[src/rtl/mem_access_unit.sv]
// mem_access_unit
// ---------------
// MEM-stage unit that sits behind the EX/MEM pipeline register. It performs
// word / halfword / byte loads and stores against a data memory through a
// req/ack handshake, stalls the upstream pipeline while an access is
// outstanding, resolves the MEM-stage branch and registers results toward
// MEM/WB.
//
// Ports
//   Clk_in, Rst               clock (rising edge), async active-low reset
//   MemWrite_in, MemRead_in   store / load request (both set = store)
//   MemtoReg_in, RegWrite_in  WB control carried to MEM/WB
//   Branch_in, Zero_in, JR_in branch resolution inputs
//   ALUAddResult_in           branch target
//   ALUResult_in              byte address or ALU result
//   ReadData2_in              store data
//   WriteReg_in               destination register
//   size_in                   00 word, 01 half, 10 byte, 11 word
//   dm_rdata, dm_ack          memory read data / one-cycle completion
//   dm_req, dm_we, dm_addr,
//   dm_be, dm_wdata           memory request, held stable while waiting
//   Stall_out                 hold PC, IF/ID, ID/EX and EX/MEM
//   PCSrc_out,
//   BranchTarget_out          combinational branch decision and target
//   RegWrite_out, MemtoReg_out,
//   ReadData_out, ALUResult_out,
//   WriteReg_out              MEM/WB register
//   Misalign_out, Timeout_out one-cycle error pulses
module mem_access_unit #(
    parameter int TO_W    = 8,
    parameter int TIMEOUT = 255
) (
    input  logic        Clk_in,
    input  logic        Rst,
    input  logic        MemWrite_in,
    input  logic        MemRead_in,
    input  logic        MemtoReg_in,
    input  logic        RegWrite_in,
    input  logic        Branch_in,
    input  logic        Zero_in,
    input  logic        JR_in,
    input  logic [31:0] ALUAddResult_in,
    input  logic [31:0] ALUResult_in,
    input  logic [31:0] ReadData2_in,
    input  logic [4:0]  WriteReg_in,
    input  logic [1:0]  size_in,
    input  logic [31:0] dm_rdata,
    input  logic        dm_ack,
    output logic        dm_req,
    output logic        dm_we,
    output logic [31:0] dm_addr,
    output logic [3:0]  dm_be,
    output logic [31:0] dm_wdata,
    output logic        Stall_out,
    output logic        PCSrc_out,
    output logic [31:0] BranchTarget_out,
    output logic        RegWrite_out,
    output logic        MemtoReg_out,
    output logic [31:0] ReadData_out,
    output logic [31:0] ALUResult_out,
    output logic [4:0]  WriteReg_out,
    output logic        Misalign_out,
    output logic        Timeout_out
);

    localparam logic [0:0]      ST_IDLE   = 1'b0;
    localparam logic [0:0]      ST_WAIT   = 1'b1;
    localparam logic [TO_W-1:0] TIMEOUT_C = TO_W'(TIMEOUT);
    localparam logic [TO_W-1:0] CNT_ONE   = TO_W'(1);

    // Select and sign-extend the addressed lane of a load; word passes through.
    function automatic logic [31:0] fmt_load(input logic [31:0] rd,
                                             input logic [1:0]  sz,
                                             input logic [1:0]  k);
        logic [7:0]  b;
        logic [15:0] h;
        logic [31:0] r;
        b = 8'h00;
        h = 16'h0000;
        r = rd;
        case (sz)
            2'b10: begin
                case (k)
                    2'b00:   b = rd[7:0];
                    2'b01:   b = rd[15:8];
                    2'b10:   b = rd[23:16];
                    2'b11:   b = rd[31:24];
                    default: b = rd[7:0];
                endcase
                r = {{24{b[7]}}, b};
            end
            2'b01: begin
                h = k[1] ? rd[31:16] : rd[15:0];
                r = {{16{h[15]}}, h};
            end
            default: r = rd;
        endcase
        return r;
    endfunction

    logic [0:0]      state_r;
    logic [TO_W-1:0] count_r;
    logic [1:0]      size_r;
    logic [1:0]      lane_r;

    logic        mem_op_s;
    logic        is_half_s;
    logic        is_byte_s;
    logic        is_word_s;
    logic        misalign_s;
    logic        timeout_hit_s;
    logic [3:0]  be_s;
    logic [31:0] wdata_s;

    assign mem_op_s      = MemRead_in | MemWrite_in;
    assign is_half_s     = (size_in == 2'b01);
    assign is_byte_s     = (size_in == 2'b10);
    assign is_word_s     = ~is_half_s & ~is_byte_s;
    assign misalign_s    = (is_half_s & ALUResult_in[0]) |
                           (is_word_s & (ALUResult_in[1:0] != 2'b00));
    assign timeout_hit_s = (state_r == ST_WAIT) && (count_r == TIMEOUT_C);

    assign PCSrc_out        = Branch_in & Zero_in & ~JR_in;
    assign BranchTarget_out = ALUAddResult_in;

    // Byte enables and lane-replicated write data for the current request.
    always_comb begin
        be_s    = 4'b1111;
        wdata_s = ReadData2_in;
        if (is_byte_s) begin
            case (ALUResult_in[1:0])
                2'b00:   be_s = 4'b0001;
                2'b01:   be_s = 4'b0010;
                2'b10:   be_s = 4'b0100;
                2'b11:   be_s = 4'b1000;
                default: be_s = 4'b0001;
            endcase
            wdata_s = {4{ReadData2_in[7:0]}};
        end else if (is_half_s) begin
            be_s    = ALUResult_in[1] ? 4'b1100 : 4'b0011;
            wdata_s = {2{ReadData2_in[15:0]}};
        end else begin
            be_s    = 4'b1111;
            wdata_s = ReadData2_in;
        end
    end

    // Upstream stall: issuing in IDLE, or waiting without ack and not yet timed out.
    always_comb begin
        Stall_out = 1'b0;
        case (state_r)
            ST_IDLE: begin
                if (mem_op_s && !misalign_s) begin
                    Stall_out = 1'b1;
                end else begin
                    Stall_out = 1'b0;
                end
            end
            ST_WAIT: begin
                if (!dm_ack && !timeout_hit_s) begin
                    Stall_out = 1'b1;
                end else begin
                    Stall_out = 1'b0;
                end
            end
            default: Stall_out = 1'b0;
        endcase
    end

    // Access FSM: latch the request on entry to WAIT, hold it until ack or timeout.
    always_ff @(posedge Clk_in or negedge Rst) begin
        if (!Rst) begin
            state_r  <= ST_IDLE;
            count_r  <= '0;
            size_r   <= 2'b00;
            lane_r   <= 2'b00;
            dm_req   <= 1'b0;
            dm_we    <= 1'b0;
            dm_addr  <= 32'h0000_0000;
            dm_be    <= 4'b0000;
            dm_wdata <= 32'h0000_0000;
        end else begin
            case (state_r)
                ST_IDLE: begin
                    if (mem_op_s && !misalign_s) begin
                        state_r  <= ST_WAIT;
                        count_r  <= '0;
                        size_r   <= size_in;
                        lane_r   <= ALUResult_in[1:0];
                        dm_req   <= 1'b1;
                        dm_we    <= MemWrite_in;
                        dm_addr  <= {ALUResult_in[31:2], 2'b00};
                        dm_be    <= be_s;
                        dm_wdata <= wdata_s;
                    end else begin
                        state_r <= ST_IDLE;
                        dm_req  <= 1'b0;
                    end
                end
                ST_WAIT: begin
                    if (dm_ack || timeout_hit_s) begin
                        state_r <= ST_IDLE;
                        dm_req  <= 1'b0;
                    end else begin
                        count_r <= count_r + CNT_ONE;
                    end
                end
                default: begin
                    state_r <= ST_IDLE;
                    dm_req  <= 1'b0;
                end
            endcase
        end
    end

    // MEM/WB register: pass-through, completed access, or bubble.
    always_ff @(posedge Clk_in or negedge Rst) begin
        if (!Rst) begin
            RegWrite_out  <= 1'b0;
            MemtoReg_out  <= 1'b0;
            ReadData_out  <= 32'h0000_0000;
            ALUResult_out <= 32'h0000_0000;
            WriteReg_out  <= 5'd0;
        end else if ((state_r == ST_IDLE && !mem_op_s) ||
                     (state_r == ST_WAIT && dm_ack)) begin
            RegWrite_out  <= RegWrite_in;
            MemtoReg_out  <= MemtoReg_in;
            ALUResult_out <= ALUResult_in;
            WriteReg_out  <= WriteReg_in;
            // Only a completed load carries memory data; stores and ALU ops return 0.
            if (state_r == ST_WAIT && !dm_we) begin
                ReadData_out <= fmt_load(dm_rdata, size_r, lane_r);
            end else begin
                ReadData_out <= 32'h0000_0000;
            end
        end else begin
            RegWrite_out  <= 1'b0;
            MemtoReg_out  <= 1'b0;
            ReadData_out  <= 32'h0000_0000;
            ALUResult_out <= 32'h0000_0000;
            WriteReg_out  <= 5'd0;
        end
    end

    // One-cycle error pulses; an ack in the timeout cycle counts as completion.
    always_ff @(posedge Clk_in or negedge Rst) begin
        if (!Rst) begin
            Misalign_out <= 1'b0;
            Timeout_out  <= 1'b0;
        end else begin
            Misalign_out <= (state_r == ST_IDLE) && mem_op_s && misalign_s;
            Timeout_out  <= timeout_hit_s && !dm_ack;
        end
    end

endmodule

[config.mk]
export PLATFORM = ihp-sg13g2
export DESIGN_NAME = mem_access_unit
export DESIGN_NICKNAME = d
export VERILOG_FILES = /design/src/rtl/mem_access_unit.sv
export SDC_FILE = /design/constraint.sdc
export NUM_CORES = 1
export LEC_CHECK = 0
export CORE_UTILIZATION = 45
export CTS_BUF_LIST = sg13g2_buf_16
export DETAILED_ROUTE_END_ITERATION = 12
export DONT_BUFFER_PORTS = 1
export PLACE_DENSITY_LB_ADDON = 0.08
export SLEW_MARGIN = 10
export SYNTH_ARGS = -nofsm -noshare
export SYNTH_HDL_FRONTEND = slang
export SYNTH_SLANG_ARGS = --single-unit
[constraint.sdc]
create_clock -name Clk_in -period 3.6 [get_ports Clk_in]
set_clock_uncertainty 0.1 [all_clocks]
set_input_delay 0.36 -clock Clk_in [delete_from_list [all_inputs] [get_ports Clk_in]]
set_output_delay 0.36 -clock Clk_in [all_outputs]
set_load 0.03 [all_outputs]
---- Word-level counts from Yosys, hierarchy flattened ----
Index checks and enable logic that the tools add are counted.
W data, S select, Z words.
storage, ports and cells
  bits in registers ....................... 154
  bits of input ports ..................... 145
  output and inout port bits .............. 177
  word-level logic and storage cells ...... 88
operators by class
  add/sub/neg operators ................... 1
  equal/unequal tests ..................... 14
  mux-type cells .......................... 25
  bitwise gates (word level) .............. 11
  reduce and logical (&&, ||, !) cells .... 21
operators by type and width
  cell                   number
  $mux W32               5
  $pmux W32 S2           1
  $pmux W8 S4            1
  $mux W16               1
  $mux W8                2
  $pmux W4 S4            1
  $pmux W8 S2            1
  $eq A2 B2 Y1 const B   6
  $mux W4                3
  $logic_and A1 B1 Y1    9
  $add A8 B1 Y8 const B  1
  $eq A2 B1 Y1 const B   4
  $eq A8 B8 Y1 const B   1
  $mux W1                6
  $pmux W1 S2            3
  $and A1 B1 Y1          5
  $logic_not A1 Y1       5
  $mux W5                1
  $logic_not A2 Y1       2
  $ne A2 B2 Y1 const B   2
  $not A1 Y1             4
  $reduce_and A2 Y1      2
  $logic_or A1 B1 Y1     2
  $ne A2 B1 Y1 const B   1
  other kinds (2)        3

---- Depth between registers and ports, before layout ----
Gate-level depths: netlist of the first run.
  word-level depth ........................ 9
  gate-level depth with buffers ........... 8

---- Worst setup path after synthesis of the first run ----
OpenSTA, ideal clock, no wires.
  path type ............................... input to output
  start point ............................. input size_in[1]
  end point ............................... output Stall_out
  arrival ................................. 0.952 ns
  setup slack ............................. 2.188 ns
  cell stages on the path ................. 6
  path through ............................ nor2b_1 -> buf_8 -> a221oi_1 -> o21ai_1 -> buf_4 -> buf_16
on the way
  cells in the longest elaborated chain, start to end .. 9
  elaborated cells on any way between the ends .. 12
RTL lines
  item                                                 line      text
  from (decl)                                          46        input logic [1:0] size_in,
  $eq A2 B1 Y1 / $eq A2 B2 Y1 (equally long branches)  116, 117
  $not A1 Y1                                           118       assign is_word_s = ~is_half_s & ~is_byte_s;
  $and A1 B1 Y1                                        118
  $and A1 B1 Y1                                        120       (is_word_s & (ALUResult_in[1:0] != 2'b00));
  $or A1 B1 Y1 (*)                                     119       assign misalign_s = (is_half_s & ALUResult_in[0]) |
  $logic_not A1 Y1 (*)                                 153       if (mem_op_s && !misalign_s) begin
  $logic_and A1 B1 Y1 (*)                              153
  $mux W1 (*)                                          153
  $pmux W1 S2 (*)                                      151       case (state_r)
  to (decl)                                            54        output logic Stall_out,
Mark *: on every way between the ends. The rest lies on a longest branch, timed or not.

---- Worst setup path in the final report of the first run ----
  start point ............................. register state_r
  end point ............................... register dm_addr[15]
on the way
  cells in the longest elaborated chain, start to end .. 2
RTL lines
  item                                line  text
  from (decl)                         101   logic [0:0] state_r;
  from (signal assigned)              173   state_r <= ST_IDLE;
  from (signal assigned)              186   state_r <= ST_WAIT;
  from (signal assigned)              196   state_r <= ST_IDLE;
  $not A1 Y1 (no source line)         n/a
  $reduce_and A2 Y1 (no source line)  n/a
  to (signal assigned)                192   dm_addr <= {ALUResult_in[31:2], 2'b00};
  to (decl)                           51    output logic [31:0] dm_addr,
No other way between the ends.
A chain may end at the register's enable or synchronous reset.

==> out/qor.yml, run 1 <==
cap_violations: 0
track_usage_pct: 8.32
failed_checks: "max-fanout violations"
dpl_hpwl_mm: 19.9
global_route.usage.metal2_pct: 19.4
top_usage_layer: "Metal2"
setup.worst_path.end_class: "flip-flop"
yosys_warnings: 1
die_h_um: 202
post_drt_via_cell_ratio: 6.75
metal4_resource_use_gr_pct: 0.334
outcome: "complete, but fails checks"
report.final.setup_viol: 0
routedWlPerCell_um: 41.7
register_area_um2: 7540
insertion_delay_ns: 0.27
cts_hold_buffers: 0
final_antenna_net_count: 0
globalplace.congestion: 0.597
netlist_instances: 586
drcViolationCount: 0
seq_area_frac_synth_pct: 59.9
place.port_buffers: 0
unrepaired_setup_endpoints_after_global_routing: "no"
cellLeakagePower_uw: 0.906
final_min_period_over_clock_period_pct: 58.7
grt_first_pass_wirelength_mm: 37.4
post_synth_main_area_contributors: "dfrbpq_1 (60%), mux2_1 (14%), a21oi_1 (3.4%)"
tritoncts_clock_tree: "built"
tap_cells: 0
final_total_negative_setup_slack_ns: 0
fanout_violations: 1
fin_ws_ns: 1.49
drv_slew: 0
totalPowerFinal_uw: 6600
worstMarginPinSlew_ns: 0.414
first_global_vias: 4368
pin_count: 322
globalRoutemetal3Util_pct: 14.1
max_clock_freq_mhz: 474
power.share.sequential_pct: 50.5
drt_iter0_drc: 203
pin_count_of_the_biggest_net_entering_global_routing: 155
synthesized_area_per_cell_um2: 21.5
cts_resizes: 0
fillers: 1305
yosysMostFrequentCell: "dfrbpq_1"
power_report.internal_total_uw: 5130
worstHoldPathCells: 1
p_per_area_nw_per_um2: 438
netlist-cell-type-count: 33
clk_transition_reported_paths_ns: 0.02
die_ar_um2: 40900
critPathMaxFanout: 8
initial_core_util_pct: 46.4
timing.critical_path.arrival_ns: 2.18
pre_cts_ws_ns: 1.27
cts_setup_buffers: 0
synth_largest_type_area_fraction_pct: 59.9
h-tree-depth: 5
slew_headroom_pct: 83.5
multi_input_area_um2: 4060
setup.worst_path.start_class: "flip-flop"
final.min_clock_period_ns: 2.11
antenna_found_initial: 0
critPathRequiredTime_ns: 3.67
power_switching_share_pct: 22.2
min_path_type: "in -> reg"
number_of_detailed_route_iterations_in_the_first_pass: 4
post_synth_instance_area_um2: 12600
drt_wl_total_mm: 27.3
p_sw_uw: 1460
vias: 4413
number_of_nets_in_the_finished_design: 795
synth-seq-cells: 154
ys.flop_type: "dfrbpq_1"
cell_type_with_the_highest_aggregate_area_in_the_netlist: "dfrbpq_1"
synth.top_cells.by_count: "dfrbpq_1 (154), mux2_1 (100), buf_1 (49), a21oi_1 (47), and2_1 (41)"
criticalPathCategory: "reg -> reg"
core_um2: 27200
area_growth_syn_to_layout_pct: 19.6
irDropWorstVdd_v: 0.00414
count_of_standard_cell_rows: 43
power.share.clock_pct: 40.3
diodes: 0
worstRegToRegCells: 7
drive_above_1_share_pct: 9.17
die_width_um: 202
final-hold-violation-count: 0
cts_num_sinks: 154
clock_tree.root_cell: "buf_16"
max-clock-path-buffers: 3
gr-total-overflow: 0
share_comb_of_total_power_pct: 9.2
cts_made_buffers: 49
## area by class of cell
cell class	count	share of cell area, %
Clock buffer	49	14.7
Clock inverter	6	0.217
Inverter	24	0.963
Multi-Input combinational cell	335	26.9
Sequential cell	154	50.1
Tie cell	2	0.0963
Timing Repair Buffer	84	6.99
## per-stage QoR
step	util, %	hold WS [ns]	area [um2]	cells
6_report	55.5	0.0715	15100	654
4_1_cts	52.6	0.0250	14300	605
2_1_floorplan	-	0.180	12600	587
3_3_place_gp	44.3	0.202	12000	550
3_5_place_dp	44.3	0.207	12000	550
5_1_grt	55.5	0.00356	15100	654
## registers in the layout (all words and copies together) (netlist names), 2 cells and up
| signal | flops |
|---|---|
| size_r | 2 |
| count_r | 8 |
| ALUResult_out | 32 |
| dm_addr | 30 |
| WriteReg_out | 5 |
| lane_r | 2 |
| dm_be | 4 |
| dm_wdata | 32 |
| ReadData_out | 32 |
## worst max-delay path, cell delays in order, from the launching register on
cell,delay (ns)
dfrbpq_1,0.22
inv_1,0.14
o21ai_1,0.19
nor2_1,0.33
buf_1,0.29
buf_1,0.25
buf_1,0.27
mux2_1,0.22
## logic make-up after synthesis
group / synth area share [%]
AOI/OAI and AO/OA: 6.56
buffers and inverters: 7.88
other: 0.0576
and+or+nand+nor: 10.3
xor gates and xnor gates: 0.115
muxes: 15.2
DFF: 59.9
## cell usage in the layout, fill, tap and decap left out
cell type,n
dfrbpq_1,154
nand3_1,8
a21o_1,3
and4_1,1
a21oi_1,47
or2_2,3
nor3_1,13
mux4_1,1
inv_2,1
nand3b_1,5
and2_1,41
nand2b_1,13
dlygate4sd3_1,49
and3_1,3
nand2_1,23
nor2b_2,1
buf_16,49
inv_8,1
o21ai_1,14
a221oi_1,8
xor2_1,1
mux2_2,3
nor2_2,2
buf_1,35
nand4_1,5
nor2_1,25
mux2_1,100
a22oi_1,11
tielo,2
inv_1,28
nor2b_1,4
## power by group through the flow
stage	clock network (uW)	registers (uW)	logic (uW)
after CTS	2680	3340	570
after detailed placement	0	3350	572
after floorplan	0	3240	561
after global routing	2770	3370	672
final	2660	3330	607
after global placement	0	3360	551
## layer usage
layer   vias to the layer above  routed length (um)
Metal5                        -                   0
Metal4                        0                 413
Metal3                       73               13000
Metal2                     2118               13800
Metal1                     2222                   -
## final timing paths
check | startpoint | to | slack [ns]
max | state_r | dm_addr[15] | 1.49
min | ALUResult_in[3] | ALUResult_out[3] | 0.07
max reg2reg | state_r | dm_addr[15] | 1.49
min reg2reg | count_r[7] | Timeout_out | 0.22
max in group asynchronous | Rst | ReadData_out[1] | 3.19
min in group asynchronous | Rst | dm_wdata[14] | 0.09
Note: power is estimated with default switching activity, not from simulation.
==> run 2, diff against run 1 <==
clock period = 2.2 ns   (was 3.6 ns; I/O delays follow)
==> run 2 against run 1 <==
- the run ends with negative hold slack, max-fanout violations unresolved
- die area unchanged
- first-iteration DRC count grew 0.99%
- worst hold slack worse by 0.11 ns
- register-to-register slack got worse by 0.96 ns
- sequential share of layout area down 1.5 points
- clock power is 64% higher
- non-clock buffer count up 29
- sequential power is 64% higher
- combinational power up 70%
- core utilization increased by 1.7 points
- final area is 3.1% higher
- cell count increased by 4.4%
==> out/qor.yml, run 2 (same netlist as run 1, synthesis figures left out) <==
outcome: "complete, but fails checks"
failed_checks: "negative hold slack, max-fanout violations"
finish.instance_area_um2: 15500
worst_hold_slack_ns: -0.0365
unrepaired_setup_endpoints_after_global_routing: "no"
slew_headroom_pct: 80.7
tap_cells: 0
critical_path.max_stage_delay_ns: 0.45
tritoncts_clock_tree: "built"
setup.worst_path.start_class: "input port"
routedWlPerCell_um: 40.2
dpl_hpwl_mm: 19.6
final_total_negative_setup_slack_ns: 0
vias: 4583
p_per_area_nw_per_um2: 698
fanout_violations: 1
placed_cell_area_um2: 12000
drv_slew: 0
irDropWorstVdd_v: 0.00819
setup.worst_path.end_class: "output port"
layout.core_utilization_pct: 57.2
pre_cts_ws_ns: 0.542
cellLeakagePower_uw: 0.883
cts_num_sinks: 154
reg.largest.list: "ALUResult_out (32), ReadData_out (32), dm_wdata (32)"
fin_ws_ns: 0.323
die_width_um: 202
final_min_period_over_clock_period_pct: 85.3
track_usage_pct: 8.85
clk_transition_reported_paths_ns: 0.02
clock_tree.root_cell: "buf_16"
cts_setup_buffers: 0
cts_made_buffers: 49
min_path_type: "in -> async"
timing.critical_path.arrival_ns: 1.56
antenna_found_initial: 0
drcViolationCount: 0
layout.cells.most_common: "dfrbpq_1"
most-common-layout-cells: "dfrbpq_1 (154), mux2_1 (100), dlygate4sd3_1 (76), buf_16 (49), a21oi_1 (47)"
number_of_nets_in_the_finished_design: 824
post_drt_via_cell_ratio: 6.71
pin_count: 322
wl_metal2_mm: 13.6
critPathMaxFanout: 8
insertion_delay_ns: 0.28
slowest_stage: "dlygate4sd3_1"
die_ar_um2: 40900
worstMarginPinSlew_ns: 0.483
max_clock_freq_mhz: 533
drive_above_1_share_pct: 9.22
drt_iter0_drc: 205
place.port_buffers: 0
initial_core_util_pct: 46.4
diodes: 0
max-clock-path-buffers: 3
globalplace.congestion: 0.595
drt_wl_total_mm: 27.5
report.final.setup_viol: 0
count_of_standard_cell_rows: 43
grt_first_pass_wirelength_mm: 39.9
cts_resizes: 0
cap_violations: 0
core_um2: 27200
final_antenna_net_count: 0
number_of_detailed_route_iterations_in_the_first_pass: 6
crit_chain: "dlygate4sd3_1 -> inv_8 -> a221oi_1 -> o21ai_1 -> buf_1"
metal4_wire_length_um: 687
pin_count_of_the_biggest_net_entering_global_routing: 155
area_growth_syn_to_layout_pct: 23.3
criticalPathCategory: "in -> out"
h-tree-depth: 5
gr-total-overflow: 0
final-hold-violation-count: 37
cts_hold_buffers: 75
metal3_length_mm: 13.2
die_h_um: 202
critPathRequiredTime_ns: 1.88
final.min_clock_period_ns: 1.88
first_global_vias: 4737
## run 2: power breakdown
part	switching [uW]	internal, uW
Combinational	446	588
Clock	1120	3230
Sequential	843	4610
Total	2410	8430
## run 2: critical path: cells and delay by family
family | cells | cell delay (ns)
buffers and inverters | 3 | 0.77
AOI/OAI and AO/OA | 2 | 0.57
## run 2: area by class of cell
cell class | count | area [um2]
tie cells | 2 | 14.5
inverters | 24 | 145
clock inverters | 6 | 32.7
multi-input cells | 335 | 4060
clock buffers | 49 | 2220
flip-flops and latches | 154 | 7540
repair buffers | 113 | 1520
fillers | 1288 | 11600
## run 2: worst paths after layout
check	startpoint	to	slack (ns)	depth (start not counted)
setup / recovery	ALUResult_in[0]	Stall_out	0.32	5
hold / removal	Rst	dm_addr[5]	-0.04	0
setup reg to reg	state_r	dm_wdata[14]	0.53	7
hold reg to reg	count_r[7]	Timeout_out	0.23	1
max in group asynchronous	Rst	dm_wdata[30]	1.58	1
min in group Clk_in	ALUResult_in[0]	dm_be[2]	0.01	3
## run 2: stage by stage
step,power [uW],instances
floorplan,6220,587
global placement,6410,552
detailed placement,6420,552
CTS,10900,682
global route,11200,683
finish,10800,683
## run 2: layer usage
| metal | share of wire [%] | GRT usage, % |
|---|---|---|
| Metal5 | 0 | 0 |
| Metal4 | 2.5 | 0.399 |
| Metal3 | 48 | 14.8 |
| Metal2 | 49 | 20.9 |
